$ cat src/rtl/mem_port_pkg.sv
// Shared types for the memory-arbiter requester port.
// Descriptor layout, error codes and FSM states.
package mem_port_pkg;

  localparam int ADDR_W     = 48;
  localparam int LEN_W      = 32;
  localparam int DESC_TAG_W = 4;

  typedef enum logic [1:0] {
    ERR_OK,
    ERR_BAD_LEN,
    ERR_MISALIGN,
    ERR_TIMEOUT
  } err_e;

  typedef enum logic [1:0] {
    S_IDLE,
    S_REQ,
    S_CPL
  } state_e;

  typedef struct packed {
    logic                  rw;
    logic [ADDR_W-1:0]     addr;
    logic [LEN_W-1:0]      len;
    logic [DESC_TAG_W-1:0] tag;
  } desc_t;

endpackage

$ cat src/rtl/mem_cmd_fifo.sv
// In-order descriptor FIFO with registered push_ready.
// A full FIFO refuses a push even when a pop happens the same cycle.
module mem_cmd_fifo
  import mem_port_pkg::*;
#(
  parameter int DEPTH = 4
) (
  input  logic  clk,
  input  logic  rst_n,
  input  logic  push_valid,
  output logic  push_ready,
  input  desc_t push_data,
  input  logic  pop,
  output logic  empty,
  output desc_t head
);

  localparam int PW = $clog2(DEPTH);

  logic [PW-1:0] wr_q, wr_d;
  logic [PW-1:0] rd_q, rd_d;
  logic [PW:0]   cnt_q, cnt_d;
  logic          rdy_q, rdy_d;
  desc_t         mem_q [DEPTH];

  logic push;
  logic pop_ok;

  assign push   = push_valid && rdy_q;
  assign pop_ok = pop && (cnt_q != '0);

  always_comb begin
    wr_d  = wr_q + PW'(push);
    rd_d  = rd_q + PW'(pop_ok);
    cnt_d = cnt_q + (PW+1)'(push) - (PW+1)'(pop_ok);
    rdy_d = (cnt_d != (PW+1)'(DEPTH));
  end

  always_ff @(posedge clk or negedge rst_n) begin
    if (!rst_n) begin
      wr_q  <= '0;
      rd_q  <= '0;
      cnt_q <= '0;
      rdy_q <= 1'b1;
    end else begin
      wr_q  <= wr_d;
      rd_q  <= rd_d;
      cnt_q <= cnt_d;
      rdy_q <= rdy_d;
    end
  end

  always_ff @(posedge clk or negedge rst_n) begin
    if (!rst_n) begin
      for (int i = 0; i < DEPTH; i++) begin
        mem_q[i] <= '0;
      end
    end else if (push) begin
      mem_q[wr_q] <= push_data;
    end
  end

  assign push_ready = rdy_q;
  assign empty      = (cnt_q == '0);
  assign head       = mem_q[rd_q];

endmodule

$ cat src/rtl/mem_port_initiator.sv
// Requester engine: FIFO, validation, hold-until-ack request, tagged completion.
// Define MEM_PORT_TIMEOUT_EN to build the REQ-phase ack watchdog.
module mem_port_initiator
  import mem_port_pkg::*;
#(
  parameter int N           = 4096,
  parameter int DEPTH       = 4,
  parameter int TAG_W       = mem_port_pkg::DESC_TAG_W,
  parameter int TIMEOUT_CYC = 1024
) (
  input  logic              clk,
  input  logic              rst_n,
  input  logic              cmd_valid,
  output logic              cmd_ready,
  input  logic              cmd_rw,
  input  logic [ADDR_W-1:0] cmd_addr,
  input  logic [LEN_W-1:0]  cmd_len,
  input  logic [TAG_W-1:0]  cmd_tag,
  output logic              req,
  output logic              rw,
  output logic [ADDR_W-1:0] addr,
  output logic [LEN_W-1:0]  len,
  input  logic              ack,
  output logic              cpl_valid,
  output logic [TAG_W-1:0]  cpl_tag,
  output logic              cpl_rw,
  output logic [1:0]        cpl_err,
  output logic              busy,
  output logic              spurious_ack
);

  if (DEPTH < 2 || (DEPTH & (DEPTH - 1)) != 0 || TIMEOUT_CYC < 2)
  begin : g_bad_cfg
    $error("mem_port_initiator: bad DEPTH or TIMEOUT_CYC");
  end

  state_e state_q, state_d;
  desc_t  hold_q, hold_d;
  err_e   err_q, err_d;
  logic   spur_q, spur_d;
  logic   pop;
  logic   empty;
  desc_t  head;
  desc_t  push_data;

  assign push_data = '{
    rw:   cmd_rw,
    addr: cmd_addr,
    len:  cmd_len,
    tag:  DESC_TAG_W'(cmd_tag)
  };

  mem_cmd_fifo #(
    .DEPTH(DEPTH)
  ) u_fifo (
    .clk       (clk),
    .rst_n     (rst_n),
    .push_valid(cmd_valid),
    .push_ready(cmd_ready),
    .push_data (push_data),
    .pop       (pop),
    .empty     (empty),
    .head      (head)
  );

`ifdef MEM_PORT_TIMEOUT_EN
  localparam int CW = $clog2(TIMEOUT_CYC);
  localparam int CNT_W = (CW > 11) ? CW : 11;
  logic [CNT_W-1:0] cnt_q, cnt_d;
  logic             expired;

  assign expired = (cnt_q == CNT_W'(TIMEOUT_CYC - 1));

  always_ff @(posedge clk or negedge rst_n) begin
    if (!rst_n) cnt_q <= '0;
    else        cnt_q <= cnt_d;
  end
`endif

  always_comb begin
    state_d = state_q;
    hold_d  = hold_q;
    err_d   = err_q;
    pop     = 1'b0;
    spur_d  = spur_q | (ack && state_q != S_REQ);
`ifdef MEM_PORT_TIMEOUT_EN
    cnt_d   = cnt_q;
`endif
    unique case (state_q)
      S_IDLE: begin
        if (!empty) begin
          pop    = 1'b1;
          hold_d = head;
`ifdef MEM_PORT_TIMEOUT_EN
          cnt_d  = '0;
`endif
          // Length errors take precedence over alignment errors
          if (head.len == '0 || head.len > LEN_W'(N)) begin
            err_d   = ERR_BAD_LEN;
            state_d = S_CPL;
          end else if (head.addr[2:0] != 3'd0) begin
            err_d   = ERR_MISALIGN;
            state_d = S_CPL;
          end else begin
            err_d   = ERR_OK;
            state_d = S_REQ;
          end
        end
      end
      S_REQ: begin
        if (ack) begin
          err_d   = ERR_OK;
          state_d = S_CPL;
`ifdef MEM_PORT_TIMEOUT_EN
        end else if (expired) begin
          err_d   = ERR_TIMEOUT;
          state_d = S_CPL;
        end else begin
          cnt_d   = cnt_q + 1'b1;
`endif
        end
      end
      S_CPL: begin
        state_d = S_IDLE;
      end
      default: begin
        state_d = S_IDLE;
      end
    endcase
  end

  always_ff @(posedge clk or negedge rst_n) begin
    if (!rst_n) begin
      state_q <= S_IDLE;
      hold_q  <= '0;
      err_q   <= ERR_OK;
      spur_q  <= 1'b0;
    end else begin
      state_q <= state_d;
      hold_q  <= hold_d;
      err_q   <= err_d;
      spur_q  <= spur_d;
    end
  end

  assign req          = (state_q == S_REQ);
  assign rw           = req ? hold_q.rw : 1'b0;
  assign addr         = req ? hold_q.addr : '0;
  assign len          = req ? hold_q.len : '0;
  assign cpl_valid    = (state_q == S_CPL);
  assign cpl_tag      = cpl_valid ? TAG_W'(hold_q.tag) : '0;
  assign cpl_rw       = cpl_valid ? hold_q.rw : 1'b0;
  assign cpl_err      = cpl_valid ? err_q : ERR_OK;
  assign busy         = !empty || (state_q != S_IDLE);
  assign spurious_ack = spur_q;

endmodule
$ cat config.mk
export PLATFORM = ihp-sg13g2
export DESIGN_NAME = mem_port_initiator
export DESIGN_NICKNAME = d
export VERILOG_FILES = /design/src/rtl/mem_port_pkg.sv /design/src/rtl/mem_cmd_fifo.sv /design/src/rtl/mem_port_initiator.sv
export SDC_FILE = /design/constraint.sdc
export NUM_CORES = 1
export LEC_CHECK = 0
export BUFFER_PORTS_ARGS = -buffer_cell sg13g2_buf_2
export CAP_MARGIN = 15
export CORE_ASPECT_RATIO = 1.4
export CORE_UTILIZATION = 63
export DETAILED_ROUTE_END_ITERATION = 8
export GPL_TIMING_DRIVEN = 0
export HOLD_SLACK_MARGIN = 0.05
export PLACE_DENSITY = 0.92
export SYNTH_ARGS = -nofsm -noshare
export SYNTH_HDL_FRONTEND = slang
export SYNTH_SLANG_ARGS = --single-unit
$ cat constraint.sdc
create_clock -name clk -period 3.9 [get_ports clk]
set_input_delay 0.78 -clock clk [delete_from_list [all_inputs] [get_ports clk]]
set_output_delay 0.78 -clock clk [all_outputs]
set_load 0.05 [all_outputs]
==> out/metrics.yaml, run 1 <==
status:
  status: "finished, final reports clean"
floorplan:
  fp.dieH_um: 313
  n_tap_cell: 0
  core_um2: 54600
  num_io_pins: 182
  die_x_um: 233
  dieArea_um2: 73100
  placementRows: 73
  floorplan.initialDensity_pct: 63.7
placement:
  placed_area_um2: 37500
  port_buffers: 181
  place_hpwl_um: 50100
  dp_cells: 1511
  place_congestion: 0.504
synth:
  syn_area_um2: 34700
  yosys.area.top_type: "dfrbpq_1"
  synth_cell_types: 28
  avgSynthCellArea_um2: 29.4
  yosysWarnings: 1
  yosysSeqAreaShare_pct: 61.7
  syn-num-nets: 1272
  synth_cells: 1183
  yosys_register_bits: 438
  synthTopCellsByArea: "dfrbpq_1, mux2_1, mux4_1"
  synth_top_area_share_pct: 61.7
timing:
  max_clock_freq_mhz: 337
  relSlewSlack_pct: 80.6
  fin_crit_ns: 2.97
  drv_fanout: 0
  slew_violations: 0
  post-route-period-util_pct: 76.1
  hold_violations: 0
  worst_pin_slew_ns: 0.488
  whs_ns: 0.282
  rsz0062_at_grt: "no"
  final.setup_skew_ns: 0.0146
  setup_viol: 0
min_path:
  hold_class: "flop to flop"
  min_to: "spurious_ack"
  hp-start: "spurious_ack"
  min_path_cells: 1
routing:
  drc: 0
  first_iter_violations: 578
  first_pass_iters: 4
  antenna_left: 0
  viasPerCell: 7.24
  post_drt_wl_per_cell_um: 42.4
  vias: 11400
  finalWirelength_um: 66800
setup_path:
  timing.reg2reg.setup_slack_ns: 1.79
  start_kind: "flop"
  cp.arrival_ns: 2.19
  crit_family: "buffers and inverters"
  crit_fanout: 8
  r2r_start: "u_fifo.rd_q[0]"
  crit_type: "flop to primary output"
  crit_path_cell_trace: "nand2b_1, inv_1, buf_1, buf_1, buf_1, buf_1, and2_1, buf_2"
  endpoint_kind: "primary output"
  path_buf_inv: 6
  r2r-end: "err_q[0]"
  required_ns: 3.12
  max_stage_delay_ns: 0.39
  reg2reg_depth: 8
  critical_path.slowest_cell: "buf_1"
  path_common_cell: "buf_1"
pwr:
  p_per_area_nw_per_um2: 465
  p_comb_share_pct: 27.4
  p_clk_share_pct: 18.6
  vdd_ir_drop_max_uv: 7390
  fin_total_pwr_w: 0.0187
  pwr-share-seq_pct: 53.9
  power_switching_w: 0.00403
  p_int_w: 0.0147
  swShare_pct: 21.5
  power_leakage_nw: 1260
global_routing:
  track_usage_pct: 11.9
  grt_max_degree: 9
  overflow: 0
  antenna_found_initial: 0
  grt_pass1_vias: 12500
  grt_pass1_wl_um: 100000
clock_network:
  clk_latency_ns: 0.34
  cts_buffers: 64
  cts_tree: "done"
  cts_resized: 0
  cts_root_buf: "buf_8"
  cts_buffer_depth: 3
  cts_setup_buffers: 0
  cts_max_level: 3
  cts_hold_buffers: 0
  cts_sinks: 438
  path_clk_slew_ns: 0.03
finish:
  final_area_um2: 40200
  syn_to_final_growth_pct: 15.7
  final_cells: 1577
  final_nets: 1666
  final_cell_mix: "dfrbpq_1, mux2_1, buf_2"
  drive_gt1_share_pct: 18.8
  final_common_cell: "dfrbpq_1"
  num_antenna_cells: 0
flow_run:
  drv_cap: 0
[state kept, by name, summed over array words and instances, names as in the netlist, 2 cells and up]
register and count:
u_fifo.cnt_q 3, err_q 2, u_fifo.rd_q 2, u_fifo.wr_q 2
u_fifo.mem_q 340, state_q 2, hold_q 85
[synthesized netlist by cell type]
cell / n
inv_1: 6
dfrbpq_1: 438
a21o_1: 3
buf_4: 15
nand2b_1: 4
buf_1: 39
a22oi_1: 2
nor2b_1: 2
buf_8: 1
mux2_1: 428
o21ai_1: 1
and2_1: 89
nor2_1: 5
buf_2: 26
xnor2_1: 4
nand2_1: 7
buf_16: 2
or2_1: 1
or3_1: 2
nor3_1: 8
nand3_1: 2
and3_1: 1
nand4_1: 1
xor2_1: 2
a21oi_1: 1
nor4_1: 3
nor4_2: 5
mux4_1: 85
[per-layer routing]
layer   GRT usage [%]  vias to the layer above  wire length, µm
Metal1              -                     5580                -
Metal3           17.4                      189            27700
Metal5              0                        -                0
Metal4          0.201                        0             1460
Metal2           31.6                     5642            37600
[power groups by stage]
stage                     clock (W)  sequential [W]  combinational, W
after floorplan                   0         0.00976           0.00398
after global placement            0          0.0101           0.00473
final                       0.00348          0.0101           0.00513
after global routing        0.00364          0.0102           0.00546
after CTS                   0.00348          0.0101           0.00512
after detailed placement          0          0.0101           0.00506
[worst register-to-register path, stage by stage (launching register included)]
cell	delay, ns
dfrbpq_1	0.21
buf_16	0.10
buf_8	0.08
buf_1	0.38
mux4_1	0.43
nor4_2	0.14
nand4_1	0.35
nor3_1	0.19
a22oi_1	0.09
[how the worst max path moves through the flow]
| stage | endpoint | cells after the start | startpoint |
|---|---|---|---|
| 2_1_floorplan | len[22] | 5 | state_q[0] |
| 3_3_place_gp | u_fifo.mem_q[263] | 1 | rst_n |
| 3_5_place_dp | u_fifo.mem_q[34] | 11 | cmd_valid |
| 4_1_cts | len[12] | 8 | state_q[0] |
| 5_1_grt | len[12] | 8 | state_q[0] |
| 6_report | len[12] | 8 | state_q[0] |
[logic make-up after synthesis]
group	count (synthesis)	share of synthesized area, %
muxes	513	31.7
DFF	438	61.7
and+or+nand+nor	130	3.57
buffers and inverters	89	2.54
AOI/OAI and AO/OA	7	0.224
xor gates and xnor gates	6	0.251
[per-stage QoR]
| step | TNS (ns) | setup WS, ns | util [%] |
|---|---|---|---|
| 6_report | 0 | 0.930 | 73.7 |
| 5_1_grt | 0 | 0.761 | 73.7 |
| 4_1_cts | 0 | 0.904 | 73.7 |
| 3_5_place_dp | 0 | 1.22 | 68.6 |
| 3_3_place_gp | -871.38 | -2.24 | 66.7 |
| 2_1_floorplan | 0 | 2.09 | - |
[cell type report]
cell class | instances | area, µm²
sequential | 438 | 21500
timing repair buffer | 328 | 2710
clock inverter | 1 | 7.26
fill | 1960 | 14400
buffer | 83 | 851
multi-input combinational | 656 | 12400
inverter | 6 | 32.7
clock buffer | 65 | 2750
Power figures use the tool's default switching activity.
==> run 2, diff against run 1 <==
--- a/config.mk
+++ b/config.mk
@@ -8,11 +8,11 @@
 export BUFFER_PORTS_ARGS = -buffer_cell sg13g2_buf_2
 export CAP_MARGIN = 15
 export CORE_ASPECT_RATIO = 1.4
-export CORE_UTILIZATION = 63
+export CORE_UTILIZATION = 58
 export DETAILED_ROUTE_END_ITERATION = 8
 export GPL_TIMING_DRIVEN = 0
 export HOLD_SLACK_MARGIN = 0.05
-export PLACE_DENSITY = 0.92
+export PLACE_DENSITY = 0.86
 export SYNTH_ARGS = -nofsm -noshare
 export SYNTH_HDL_FRONTEND = slang
 export SYNTH_SLANG_ARGS = --single-unit
==> constraint.sdc (replaced) <==
create_clock -name clk -period 2.75 [get_ports clk]
set_input_delay 0.55 -clock clk [delete_from_list [all_inputs] [get_ports clk]]
set_output_delay 0.55 -clock clk [all_outputs]
set_load 0.05 [all_outputs]
==> run 2 against run 1 <==
Sequential share of layout area fell by 0.27 points. Sequential power rose by 42%. Setup slack got worse by 0.70 ns. Cell count barely moved.
==> out/metrics.yaml, run 2 (synthesis results as in run 1) <==
timing:
  slew_violations: 0
  setup_viol: 0
  hold_violations: 0
  post-route-period-util_pct: 91.5
  drv_fanout: 0
  fin_crit_ns: 2.52
  worst_pin_slew_ns: 0.474
  whs_ns: 0.305
  rsz0062_at_grt: "no"
  final.setup_skew_ns: 0.00820
  max_clock_freq_mhz: 398
  relSlewSlack_pct: 81.1
setup_path:
  crit_path_cell_trace: "nand2b_1, inv_1, buf_1, buf_2, buf_1, buf_1, and2_1, buf_2"
  endpoint_kind: "primary output"
  crit_family: "buffers and inverters"
  critical_path.slowest_cell: "buf_1"
  start_kind: "flop"
  required_ns: 2.20
  max_stage_delay_ns: 0.28
  path_buf_inv: 6
  crit_type: "flop to primary output"
  cp.arrival_ns: 1.97
  path_common_cell: "buf_1"
  crit_fanout: 8
pwr:
  p_int_w: 0.0211
  vdd_ir_drop_max_uv: 9060
  p_clk_share_pct: 19.6
  p_comb_share_pct: 27.1
  power_switching_w: 0.00569
  pwr-share-seq_pct: 53.3
  power_leakage_nw: 1530
  swShare_pct: 21.3
  p_per_area_nw_per_um2: 662
global_routing:
  track_usage_pct: 11.0
  overflow: 0
  grt_pass1_wl_um: 98600
  grt_pass1_vias: 12400
  antenna_found_initial: 0
  grt_max_degree: 9
clock_network:
  cts_sinks: 438
  path_clk_slew_ns: 0.03
  cts_buffer_depth: 3
  clk_latency_ns: 0.28
  cts_buffers: 64
  cts_tree: "done"
  cts_max_level: 3
  cts_setup_buffers: 0
  cts_root_buf: "buf_16"
routing:
  viasPerCell: 7.13
  first_pass_iters: 4
  wl_metal2_um: 37400
  antenna_left: 0
  drc: 0
  post_drt_wl_per_cell_um: 42.2
  vias: 11300
  dr_wl_metal3_um: 27600
  first_iter_violations: 568
  finalWirelength_um: 66500
  route.metal4.wl_um: 1460
placement:
  place_hpwl_um: 50000
  port_buffers: 181
  place_congestion: 0.504
  placed_area_um2: 37500
finish:
  final_common_cell: "dfrbpq_1"
  final_cell_mix: "dfrbpq_1, mux2_1, buf_2"
  regMostFlops: "u_fifo.mem_q"
  reg_top3: "u_fifo.mem_q x340, hold_q x85, u_fifo.cnt_q x3"
  largest_reg_flops: 340
  drive_gt1_share_pct: 18.8
  final_area_um2: 40400
  num_antenna_cells: 0
  final_nets: 1667
  syn_to_final_growth_pct: 16.3
floorplan:
  n_tap_cell: 0
  num_io_pins: 182
  core_um2: 59300
  fp.dieH_um: 325
  placementRows: 76
  die_x_um: 242
  floorplan.initialDensity_pct: 58.6
  dieArea_um2: 78500
status:
  status: "finished, final reports clean"
min_path:
  hold_class: "flop to flop"
flow_run:
  drv_cap: 0
run 2: cell count changes in the layout (fill, tap and decap cells not counted):
cell / change
buf_16: +9
buf_2: +1
buf_8: -9
run 2: routing by layer:
layer | vias up | share of wire, % | track usage [%]
Metal3 | 144 | 42 | 16.1
Metal4 | 2 | 2.2 | 0.131
Metal2 | 5522 | 56 | 29.0
Metal5 | - | 0.048 | 0
Metal1 | 5588 | - | -
run 2: through the flow:
stage | utilization, % | power (W) | setup TNS, ns | cells | setup slack (ns)
6_report | 68.2 | 0.0267 | 0 | 1578 | 0.235
5_1_grt | 68.2 | 0.0277 | 0 | 1578 | 0.0446
4_1_cts | 68.2 | 0.0268 | 0 | 1578 | 0.143
3_5_place_dp | 63.2 | 0.0215 | 0 | 1512 | 0.222
3_3_place_gp | 61.4 | 0.0211 | -1276.88 | 1364 | -3.06
2_1_floorplan | - | 0.0195 | 0 | 1183 | 1.17
run 2: area by class of cell:
cell class | count | area (µm²)
repair buffers | 329 | 2720
plain buffers | 83 | 851
flip-flops and latches | 438 | 21500
multi-input cells | 656 | 12400
fillers | 2400 | 18900
clock inverters | 1 | 7.26
clock buffers | 65 | 2950
inverters | 6 | 32.7
run 2: worst paths after layout:
kind | slack [ns] | depth (start not counted) | from | to
setup / recovery | 0.23 | 8 | state_q[0] | len[14]
hold / removal | 0.31 | 1 | u_fifo.wr_q[0] | u_fifo.wr_q[0]
setup reg to reg | 0.57 | 8 | u_fifo.rd_q[0] | err_q[1]
hold reg to reg | 0.31 | 1 | u_fifo.wr_q[0] | u_fifo.wr_q[0]
max in group asynchronous | 0.97 | 7 | rst_n | u_fifo.mem_q[188]
min in group asynchronous | 0.95 | 4 | rst_n | u_fifo.wr_q[0]
run 2: timing repair:
item                                    in CTS  in global routing
hold buffers                                 0                  0
endpoints found under the setup margin       3                  0
resized for setup                            1                  0
hold endpoints to repair                     0                  0
run 2: worst register-to-register path: cells and delay by family (launching register included):
family | cells | stage delay (ns)
AO/OA/AOI/OAI | 1 | 0.14
buffers and inverters | 3 | 0.54
flip-flops | 1 | 0.21
multiplexers | 1 | 0.39
AND/OR/NAND/NOR | 3 | 0.78
run 2: power by group through the flow:
| stage | Sequential (W) | Combinational, W | Clock [W] |
|---|---|---|---|
| 2_1_floorplan | 0.0138 | 0.00564 | 0 |
| 3_3_place_gp | 0.0143 | 0.00675 | 0 |
| 3_5_place_dp | 0.0143 | 0.00721 | 0 |
| 4_1_cts | 0.0143 | 0.00727 | 0.00525 |
| 5_1_grt | 0.0145 | 0.00771 | 0.00546 |
| 6_report | 0.0143 | 0.00725 | 0.00523 |
==> run 3, diff against run 2 <==
==> constraint.sdc (replaced) <==
create_clock -name clk -period 2.75 [get_ports clk]
set_input_delay 0.1375 -clock clk [delete_from_list [all_inputs] [get_ports clk]]
set_output_delay 0.1375 -clock clk [all_outputs]
set_load 0.05 [all_outputs]
==> run 3 against run 2 <==
Clock-buffer cell count did not move. First-iteration DRC count rose by 6.0%. Design area rose by 3.5%. Via count rose by 3.5%. Sequential power barely moved. Largest cell class unchanged.
==> out/metrics.yaml, run 3 (synthesis results as in run 1) <==
setup_path:
  crit_fanout: 8
  crit_type: "flop to primary output"
  cp.arrival_ns: 2.17
  r2r_start: "u_fifo.rd_q[0]"
  required_ns: 2.61
  start_kind: "flop"
  endpoint_kind: "primary output"
  crit_start: "state_q[0]"
global_routing:
  antenna_found_initial: 0
  grt_pass1_wl_um: 102000
  use_metal2_pct: 29.9
  use_metal4_pct: 0.142
  busiest_layer: "Metal2"
  overflow: 0
  grt_pass1_vias: 12900
  gr-usage-metal3_pct: 16.4
  track_usage_pct: 11.3
  grt_max_degree: 9
finish:
  regMostFlops: "u_fifo.mem_q"
  drive_gt1_share_pct: 17.8
  final_common_cell: "dfrbpq_1"
  fillers: 2278
  syn_to_final_growth_pct: 20.4
  final_cell_mix: "dfrbpq_1, mux2_1, buf_2"
  num_antenna_cells: 0
  reg_top3: "u_fifo.mem_q x340, hold_q x85, u_fifo.cnt_q x3"
  final_area_um2: 41800
  final_nets: 1753
  largest_reg_flops: 340
routing:
  vias: 11600
  first_pass_iters: 5
  antenna_left: 0
  post_drt_wl_per_cell_um: 41.0
  drc: 0
  finalWirelength_um: 68200
  first_iter_violations: 602
  viasPerCell: 7.00
pwr:
  p_int_w: 0.0211
  swShare_pct: 21.5
  fin_total_pwr_w: 0.0269
  power_switching_w: 0.00577
  p_clk_share_pct: 19.5
  p_per_area_nw_per_um2: 643
  vdd_ir_drop_max_uv: 6640
  p_comb_share_pct: 27.4
  pwr-share-seq_pct: 53.1
  power_leakage_nw: 1480
clock_network:
  cts_max_level: 3
  cts_tree: "done"
  cts_hold_buffers: 84
  cts_buffer_depth: 3
  clk_latency_ns: 0.28
  cts_buffers: 64
  cts_resized: 0
  cts_root_buf: "buf_16"
  cts_setup_buffers: 0
  path_clk_slew_ns: 0.03
  cts_sinks: 438
timing:
  setup_viol: 0
  relSlewSlack_pct: 80.6
  worst_pin_slew_ns: 0.487
  slew_violations: 0
  drv_fanout: 0
  hold_violations: 0
  rsz0062_at_grt: "no"
  max_clock_freq_mhz: 433
  fin_crit_ns: 2.31
  final.setup_skew_ns: 0.00812
  whs_ns: 0.236
  timing.final.ws_setup_ns: 0.440
  post-route-period-util_pct: 84.0
floorplan:
  num_io_pins: 182
  die_x_um: 242
  floorplan.initialDensity_pct: 58.6
  fp.dieH_um: 325
  n_tap_cell: 0
  core_um2: 59300
  dieArea_um2: 78500
  placementRows: 76
placement:
  placed_area_um2: 37500
  place_congestion: 0.504
  place_hpwl_um: 50000
  dpl_worst_slack_ns: 0.576
  port_buffers: 181
flow_run:
  drv_cap: 0
min_path:
  hp-start: "cmd_valid"
  hold_class: "input port to flop"
status:
  status: "finished, final reports clean"
-- run 3: cell types whose count changed in the layout (fill, tap and decap cells not counted), sizes merged --
cell         delta
dlygate4sd3    +86
-- run 3: worst paths after layout --
path / slack [ns] / cells past startpoint / endpoint
min in group asynchronous: 0.56 / 4 / u_fifo.wr_q[0]
max in group asynchronous: 1.35 / 7 / u_fifo.mem_q[101]
min: 0.24 / 4 / u_fifo.wr_q[0]
min reg2reg: 0.31 / 1 / u_fifo.wr_q[0]
max: 0.44 / 8 / len[14]
max reg2reg: 0.58 / 8 / err_q[1]
-- run 3: final cells by class --
cell class	instances	area [µm²]	share of cell area (%)
repair buffers	415	4120	9.85
flip-flops and latches	438	21500	51.3
plain buffers	83	851	2.03
clock buffers	65	2950	7.05
inverters	6	32.7	0.0781
clock inverters	1	7.26	0.0174
multi-input cells	656	12400	29.7
-- run 3: power by group through the flow --
stage	Sequential [W]	Combinational (W)	Clock, W
3_3_place_gp	0.0143	0.00675	0
4_1_cts	0.0143	0.00734	0.00525
3_5_place_dp	0.0143	0.00721	0
2_1_floorplan	0.0138	0.00564	0
5_1_grt	0.0145	0.00781	0.00546
6_report	0.0143	0.00737	0.00524
-- run 3: through the flow --
step                      setup TNS [ns]  utilization (%)  cells
after global routing                   0             70.5   1664
after detailed placement               0             63.2   1512
after CTS                              0             70.5   1662
after floorplan                        0                -   1183
after global placement          -1096.21             61.4   1364
final                                  0             70.5   1664
-- run 3: worst max-delay path, stage by stage (launching register included) --
cell and delay, ns:
dfrbpq_1 0.21, nand2b_1 0.10, inv_1 0.05, buf_1 0.16, buf_1 0.42, buf_1 0.25
buf_1 0.29, and2_1 0.22, buf_2 0.18
-- run 3: routing by layer --
layer,vias up,routed length (µm)
Metal2,5725,38900
Metal3,157,28000
Metal1,5767,-
Metal5,-,0
Metal4,0,1300
